File: src/rtl/ad9361_capture_ctrl_if.sv
// AXI-stream style beat bundle shared by the serializer input and the
// consumer output of the AD9361 capture sequencer.
interface ad9361_capture_ctrl_if #(
    parameter int DATA_WIDTH = 96
);
    logic                  tvalid;
    logic                  tready;
    logic [DATA_WIDTH-1:0] tdata;
    logic                  tlast;

    // Producer side of a stream.
    modport master (
        output tvalid,
        output tdata,
        output tlast,
        input  tready
    );

    // Consumer side of a stream.
    modport slave (
        input  tvalid,
        input  tdata,
        input  tlast,
        output tready
    );
endinterface

File: src/rtl/ad9361_capture_ctrl.sv
// AD9361 capture sequencer: after start, discards a number of serializer
// beats, forwards a fixed-length burst with tlast on its final beat and then
// idles or re-arms. The ADC stream is never stalled, so beats that cannot be
// placed in the single output register during a capture are dropped and
// counted in a saturating overflow counter.
module ad9361_capture_ctrl #(
    parameter int DATA_WIDTH  = 96,
    parameter int COUNT_WIDTH = 16,
    parameter int OVF_WIDTH   = 16
) (
    input  logic                   clk,
    input  logic                   rst_n,
    input  logic [COUNT_WIDTH-1:0] cfg_length_i,
    input  logic [COUNT_WIDTH-1:0] cfg_skip_i,
    input  logic                   cfg_continuous_i,
    input  logic                   start_i,
    input  logic                   abort_i,
    ad9361_capture_ctrl_if.slave   s_axis,
    ad9361_capture_ctrl_if.master  m_axis,
    output logic                   busy_o,
    output logic                   done_o,
    output logic [OVF_WIDTH-1:0]   overflow_count_o
);

    typedef enum logic [1:0] {
        ST_IDLE    = 2'd0,
        ST_SKIP    = 2'd1,
        ST_CAPTURE = 2'd2,
        ST_DRAIN   = 2'd3
    } state_t;

    state_t                  state_q,   state_d;
    logic [COUNT_WIDTH-1:0]  len_q,     len_d;
    logic [COUNT_WIDTH-1:0]  skip_q,    skip_d;
    logic [COUNT_WIDTH-1:0]  idx_q,     idx_d;
    logic                    cont_q,    cont_d;
    logic                    aborted_q, aborted_d;
    logic                    m_valid_q, m_valid_d;
    logic [DATA_WIDTH-1:0]   m_data_q,  m_data_d;
    logic                    m_last_q,  m_last_d;
    logic                    done_q,    done_d;
    logic [OVF_WIDTH-1:0]    ovf_q,     ovf_d;
    logic                    tready_q;

    logic                    s_beat;
    logic                    drain;
    logic                    out_free;
    logic [COUNT_WIDTH-1:0]  last_idx;
    logic                    take;
    logic [COUNT_WIDTH-1:0]  take_idx;

    // The serializer's own tlast carries no meaning here.
    logic unused_s_tlast;
    assign unused_s_tlast = s_axis.tlast;

    // A beat exists whenever the serializer presents one; we are always ready.
    assign s_beat   = s_axis.tvalid & tready_q;
    assign drain    = m_valid_q & m_axis.tready;
    assign out_free = ~m_valid_q | drain;
    // Length 0 wraps naturally to all-ones, giving a 2^COUNT_WIDTH burst.
    assign last_idx = len_q - 1'b1;

    // Ready rises on the first clock after reset release and stays high.
    always_ff @(posedge clk or negedge rst_n) begin
        if (!rst_n) begin
            tready_q <= 1'b0;
        end else begin
            tready_q <= 1'b1;
        end
    end

    // State, counters and output register update.
    always_ff @(posedge clk or negedge rst_n) begin
        if (!rst_n) begin
            state_q   <= ST_IDLE;
            len_q     <= '0;
            skip_q    <= '0;
            idx_q     <= '0;
            cont_q    <= 1'b0;
            aborted_q <= 1'b0;
            m_valid_q <= 1'b0;
            m_data_q  <= '0;
            m_last_q  <= 1'b0;
            done_q    <= 1'b0;
            ovf_q     <= '0;
        end else begin
            state_q   <= state_d;
            len_q     <= len_d;
            skip_q    <= skip_d;
            idx_q     <= idx_d;
            cont_q    <= cont_d;
            aborted_q <= aborted_d;
            m_valid_q <= m_valid_d;
            m_data_q  <= m_data_d;
            m_last_q  <= m_last_d;
            done_q    <= done_d;
            ovf_q     <= ovf_d;
        end
    end

    // Next-state, beat-take and overflow decisions.
    always_comb begin
        state_d   = state_q;
        len_d     = len_q;
        skip_d    = skip_q;
        idx_d     = idx_q;
        cont_d    = cont_q;
        aborted_d = aborted_q;
        m_valid_d = m_valid_q;
        m_data_d  = m_data_q;
        m_last_d  = m_last_q;
        done_d    = 1'b0;
        ovf_d     = ovf_q;
        take      = 1'b0;
        take_idx  = idx_q;

        // An accepted beat empties the output register; new data may refill it below.
        if (drain) begin
            m_valid_d = 1'b0;
            m_last_d  = 1'b0;
        end

        if (abort_i) begin
            // Abort beats start; any held beat is still delivered, but without done.
            cont_d = 1'b0;
            if (out_free) begin
                state_d   = ST_IDLE;
                aborted_d = 1'b0;
            end else begin
                state_d   = ST_DRAIN;
                aborted_d = 1'b1;
            end
        end else begin
            case (state_q)
                ST_IDLE: begin
                    if (start_i) begin
                        len_d     = cfg_length_i;
                        cont_d    = cfg_continuous_i;
                        skip_d    = cfg_skip_i;
                        idx_d     = '0;
                        ovf_d     = '0;
                        aborted_d = 1'b0;
                        state_d   = (cfg_skip_i == '0) ? ST_CAPTURE : ST_SKIP;
                    end
                end
                ST_SKIP: begin
                    if (s_beat) begin
                        if (skip_q == COUNT_WIDTH'(1)) begin
                            state_d = ST_CAPTURE;
                            idx_d   = '0;
                        end else begin
                            skip_d = skip_q - 1'b1;
                        end
                    end
                end
                ST_CAPTURE: begin
                    if (s_beat) begin
                        if (out_free) begin
                            take = 1'b1;
                        end else if (ovf_q != '1) begin
                            ovf_d = ovf_q + 1'b1;
                        end
                    end
                end
                ST_DRAIN: begin
                    if (drain) begin
                        if (aborted_q) begin
                            state_d   = ST_IDLE;
                            aborted_d = 1'b0;
                        end else begin
                            done_d = 1'b1;
                            if (cont_q) begin
                                // Re-arm without a gap: a beat on this cycle opens the next burst.
                                state_d  = ST_CAPTURE;
                                idx_d    = '0;
                                take_idx = '0;
                                take     = s_beat;
                            end else begin
                                state_d = ST_IDLE;
                            end
                        end
                    end
                end
                default: state_d = ST_IDLE;
            endcase

            if (take) begin
                m_valid_d = 1'b1;
                m_data_d  = s_axis.tdata;
                m_last_d  = (take_idx == last_idx);
                idx_d     = take_idx + 1'b1;
                state_d   = (take_idx == last_idx) ? ST_DRAIN : ST_CAPTURE;
            end
        end
    end

    assign s_axis.tready    = tready_q;
    assign m_axis.tvalid    = m_valid_q;
    assign m_axis.tdata     = m_data_q;
    assign m_axis.tlast     = m_last_q;
    assign busy_o           = (state_q != ST_IDLE);
    assign done_o           = done_q;
    assign overflow_count_o = ovf_q;

endmodule

File: src/flat_wrapper.sv
// flat-port wrapper written by rule: the top's interface ports become plain ports
module ad9361_capture_ctrl_flat 
#(
    parameter int DATA_WIDTH  = 96,
    parameter int COUNT_WIDTH = 16,
    parameter int OVF_WIDTH   = 16
)
  (clk, rst_n, cfg_length_i, cfg_skip_i, cfg_continuous_i, start_i, abort_i, busy_o, done_o, overflow_count_o, s_axis_tvalid, s_axis_tdata, s_axis_tlast, s_axis_tready, m_axis_tvalid, m_axis_tdata, m_axis_tlast, m_axis_tready);
  ad9361_capture_ctrl_if #(.DATA_WIDTH(DATA_WIDTH)) s_axis_i ();
  ad9361_capture_ctrl_if #(.DATA_WIDTH(DATA_WIDTH)) m_axis_i ();
  input  logic clk;
  input  logic rst_n;
  input  logic [COUNT_WIDTH-1:0] cfg_length_i;
  input  logic [COUNT_WIDTH-1:0] cfg_skip_i;
  input  logic cfg_continuous_i;
  input  logic start_i;
  input  logic abort_i;
  output logic busy_o;
  output logic done_o;
  output logic [OVF_WIDTH-1:0] overflow_count_o;
  input wire logic [$bits(s_axis_i.tvalid)-1:0] s_axis_tvalid;
  input wire logic [$bits(s_axis_i.tdata)-1:0] s_axis_tdata;
  input wire logic [$bits(s_axis_i.tlast)-1:0] s_axis_tlast;
  output wire logic [$bits(s_axis_i.tready)-1:0] s_axis_tready;
  output wire logic [$bits(m_axis_i.tvalid)-1:0] m_axis_tvalid;
  output wire logic [$bits(m_axis_i.tdata)-1:0] m_axis_tdata;
  output wire logic [$bits(m_axis_i.tlast)-1:0] m_axis_tlast;
  input wire logic [$bits(m_axis_i.tready)-1:0] m_axis_tready;
  assign s_axis_i.tvalid = s_axis_tvalid;
  assign s_axis_i.tdata = s_axis_tdata;
  assign s_axis_i.tlast = s_axis_tlast;
  assign s_axis_tready = s_axis_i.tready;
  assign m_axis_tvalid = m_axis_i.tvalid;
  assign m_axis_tdata = m_axis_i.tdata;
  assign m_axis_tlast = m_axis_i.tlast;
  assign m_axis_i.tready = m_axis_tready;
  ad9361_capture_ctrl #(.DATA_WIDTH(DATA_WIDTH), .COUNT_WIDTH(COUNT_WIDTH), .OVF_WIDTH(OVF_WIDTH)) u_core (.clk(clk), .rst_n(rst_n), .cfg_length_i(cfg_length_i), .cfg_skip_i(cfg_skip_i), .cfg_continuous_i(cfg_continuous_i), .start_i(start_i), .abort_i(abort_i), .s_axis(s_axis_i), .m_axis(m_axis_i), .busy_o(busy_o), .done_o(done_o), .overflow_count_o(overflow_count_o));
endmodule
File: config.mk
export PLATFORM = ihp-sg13g2
export DESIGN_NAME = ad9361_capture_ctrl_flat
export DESIGN_NICKNAME = d
export VERILOG_FILES = /design/src/rtl/ad9361_capture_ctrl_if.sv /design/src/rtl/ad9361_capture_ctrl.sv /design/src/flat_wrapper.sv
export SDC_FILE = /design/constraint.sdc
export NUM_CORES = 1
export LEC_CHECK = 0
export BUFFER_PORTS_ARGS = -buffer_cell sg13g2_buf_2
export CAP_MARGIN = 25
export CORE_MARGIN = 20
export CORE_UTILIZATION = 53
export CTS_CLUSTER_DIAMETER = 30
export DETAILED_ROUTE_END_ITERATION = 12
export MAX_ROUTING_LAYER = Metal4
export PLACE_DENSITY = 0.82
export SYNTH_ARGS = -nofsm -noshare
export SYNTH_HDL_FRONTEND = slang
export SYNTH_SLANG_ARGS = --single-unit
File: constraint.sdc
create_clock -name clk -period 1.6 [get_ports clk]
set_input_delay 0.24 -clock clk [delete_from_list [all_inputs] [get_ports clk]]
set_output_delay 0.24 -clock clk [all_outputs]
set_load 0.005 [all_outputs]
==> summary.txt <==
Synthesis
  – Mapped Area: 0.0150 sq mm
  – Synthesized Nets: 910
  – Post-Syn Instances: 774
  – Main combinational cell family by area after synthesis: multiplexers
  – Synthesis Warnings: 1
  – Synth area leader: dfrbpq_1
  – Sequential element share of the synthesized area: between 50% and 60%
  – Top post-synthesis cells by area: dfrbpq_1 (55%), mux2_1 (14%), o21ai_1 (5.4%)
  – Yosys reg bits: around 170
  – Top-area cell type share of the netlist area: 55.0%
  – Count leader, synth: dfrbpq_1
  – Post-synthesis xor/xnor area fraction: 1.55%
  – Ys flop type: dfrbpq_1
  – Complex-gate fraction of the synthesized area: 10.3%
  – Post-synthesis mux area share: 14.2%
  – Top cells by count, synth: dfrbpq_1 (168), mux2_1 (117), o21ai_1 (89)
  – Mean Syn Cell Area: about 19 sq um
  – Simple-Gate Fraction of Synth Area: 14.1%
  – Netlist cell types: 36

Drt
  – DRT Metal2 WL: ~18 mm
  – WL Metal3: approximately 16 mm
  – DRT iter0 DRCs: ~420
  – DRC Markers: 0
  – DR WL/cell: 30.9 um
  – First-pass DRT Iterations: 4
  – WL Metal4: 760 um
  – Post-DR vias/cell: 6.13
  – Routed WL: about 35 mm
  – Vias: 7032
  – Number of antenna-violating nets in the routed design: 0

Floorplan
  – Initial Util: 55.0%
  – Core ar.: 0.0272 sq mm
  – Tap Count: 0
  – Die area: 0.0433 sq mm
  – Row cnt: 43
  – # IOs: 253
  – Die Height: 208 um
  – DIE WIDTH: 208 um

Clock tree
  – CTS H-tree lvls: 5
  – CTS tree: built
  – Clock latency at the later pin of the worst-skew pair: 370 ps
  – Clock transition at path regs: 30 ps
  – CTS Buf Count: roughly 50
  – Longest Clk Path Bufs: 3
  – CTS Sinks: between 150 and 200
  – Root Driver: buf_8

Min path
  – Hold crit path type: input pin to flip-flop
  – Min-delay src: cfg_length_i[4]
  – WHS Path Cells: 3
  – WHS Endpoint: u_core.len_q[4]

Final layout
  – Fillers: 1157
  – Area delta synth->final: 28.8%
  – Area taken by multi-input logic gates: 0.00605 sq mm
  – Final Util: 70.8%
  – Nets@finish: around 1.3k
  – Final non-filler cell total: 1147
  – Share of post-route cells with drive strength above 1: 30.3%
  – FF+latch area: 0.00823 sq mm
  – Diode count: 0

Timing
  – Final Slew Violations: 0
  – Max-fanout violation count: 1
  – Worst slew margin: 89.2%
  – Final worst-path cycle share: between 90 and 100%
  – Final Hold Fails: 0
  – Setup TNS: 0 ps
  – Tmin final: 1540 ps
  – Fin Clk Skew: 15.1 ps
  – Setup Viol. Count Final: 0
  – Worst Max-Slew Pin Slew: 270 ps
  – Worst hold margin: 29.9 ps
  – Fmax: ~0.65 GHz

Worst setup path
  – R2R Path Start: u_core.overflow_count_o[3]
  – Worst EP arrival: 1770 ps
  – Crit start category: flip-flop
  – Largest incremental delay on the critical path: 230 ps
  – Reg-to-Reg End: u_core.overflow_count_o[8]
  – Critical Path Sink Type: flip-flop
  – Required @ worst endpoint: 1830 ps
  – Crit Path Max Fanout: 6
  – CP max-delay cell: and4_2
  – Crit path top cell by count: o21ai_1
  – Worst R2R Path Depth: 8
  – CP cell instances: and4_2 -> and4_2 -> nand3_1 -> o21ai_1 -> buf_4 -> buf_1 -> o21ai_1 -> o21ai_1
  – Critical path class: flip-flop to flip-flop
  – R2R setup slack: 60 ps

Power and ir drop
  – Peak VDD IR: 31.0 mV
  – Lkg Pwr: 0.661 uW
  – Pwr per Cell Area: 816 mW/mm^2

Run status
  – Failing checks: fanout limit
  – Outcome: finished with violations

Global route
  – Antenna violations before repair: 0
  – Vias in the first global route: 7089
  – Pin count of the biggest net entering global routing: 17
  – Total gr overflow: 0
  – GRT Overall Usage: 14.6%
  – First-pass GRT wire length: ~52 mm

Placement
  – Placed cells: 1080
  – Dpl hpwl: 26.6 mm
  – Port Buffers: between 200 and 300
  – RD Place Congestion: 0.664

Run
  – Max Cap Violations: 0
==> where the power goes <==
| group | internal [uW] | total, uW | switching (uW) |
|---|---|---|---|
| sequential | 7680 | 8340 | 660 |
| clock | 2980 | 4370 | 1390 |
| combinational | 1630 | 3020 | 1380 |
| total | 12300 | 15700 | 3430 |
==> worst max-delay path by stage <==
stage | endpoint | from | slack, ps | cells past startpoint
global placement | u_core.idx_q[14] | u_core.skip_q[10] | 80 | 9
finish | u_core.overflow_count_o[8] | u_core.overflow_count_o[3] | 60 | 8
CTS | u_core.overflow_count_o[4] | u_core.overflow_count_o[3] | 20 | 8
detailed placement | u_core.idx_q[14] | u_core.skip_q[10] | 20 | 9
global route | u_core.overflow_count_o[12] | u_core.state_q[1] | -20 | 9
floorplan | u_core.m_axis.tlast | u_core.len_q[3] | 130 | 9
==> state kept, by name, indices dropped and copies added, names as in the netlist <==
signal                   flops
u_core.aborted_q             1
u_core.cont_q                1
u_core.done_o                1
u_core.idx_q                16
u_core.len_q                16
u_core.m_axis.tdata         96
u_core.m_axis.tlast          1
u_core.m_axis.tvalid         1
u_core.overflow_count_o     16
u_core.s_axis.tready         1
u_core.skip_q               16
u_core.state_q               2
==> critical path: cells and delay by family (launching register included) <==
kind / cells / cell delay [ps]
and+or+nand+nor: 3 / 560
AOI/OAI and AO/OA: 3 / 330
buffers and inverters: 2 / 280
DFF: 1 / 220
==> routing by layer <==
layer   GRT usage (%)  share of wire, %  vias to the layer above
Metal4          0.124               2.1                        0
Metal5              -                 0                        -
Metal3           17.1                47                      138
Metal1              -                 -                     3603
Metal2           25.8                51                     3291
==> cell families after synthesis <==
group	Yosys count
flops	168
mux	117
buf+inv	89
compound gates	158
other cells	1
simple gates	225
xor+xnor	16
==> per-stage QoR <==
| step | setup WS, ps | cell area, sq um | power (uW) |
|---|---|---|---|
| 3_3_place_gp | 84.9 | 17600 | 11100 |
| 2_1_floorplan | 133 | 15000 | 9780 |
| 5_1_grt | -19.4 | 19300 | 16300 |
| 6_report | 59.1 | 19300 | 15700 |
| 3_5_place_dp | 24.2 | 17600 | 11200 |
| 4_1_cts | 19.4 | 19100 | 15700 |
==> cell usage in the layout, fill, tap and decap left out, types with 30 or more instances in the layout <==
cell type	count
o21ai_1	89
buf_1	88
buf_8	35
a21oi_1	30
nor2_1	35
nand2_1	51
buf_2	272
mux2_1	117
dfrbpq_1	168
inv_1	45
==> layout make-up <==
type	count	area share, %
inverter	37	1.04
sequential	168	42.7
clock buffer	49	7.80
clock inverter	8	0.226
multi-input combinational	516	31.4
tie	1	0.0377
timing repair buffer	368	16.8
==> what timing repair did <==
| item | CTS | global route |
|---|---|---|
| gates resized for setup | 0 | 10 |
| hold buffers | 0 | 2 |
| setup buffers | 0 | 8 |
| endpoints found under the setup margin | 0 | 27 |
| endpoints found under the hold margin | 0 | 2 |
Power figures use the tool's default switching activity.
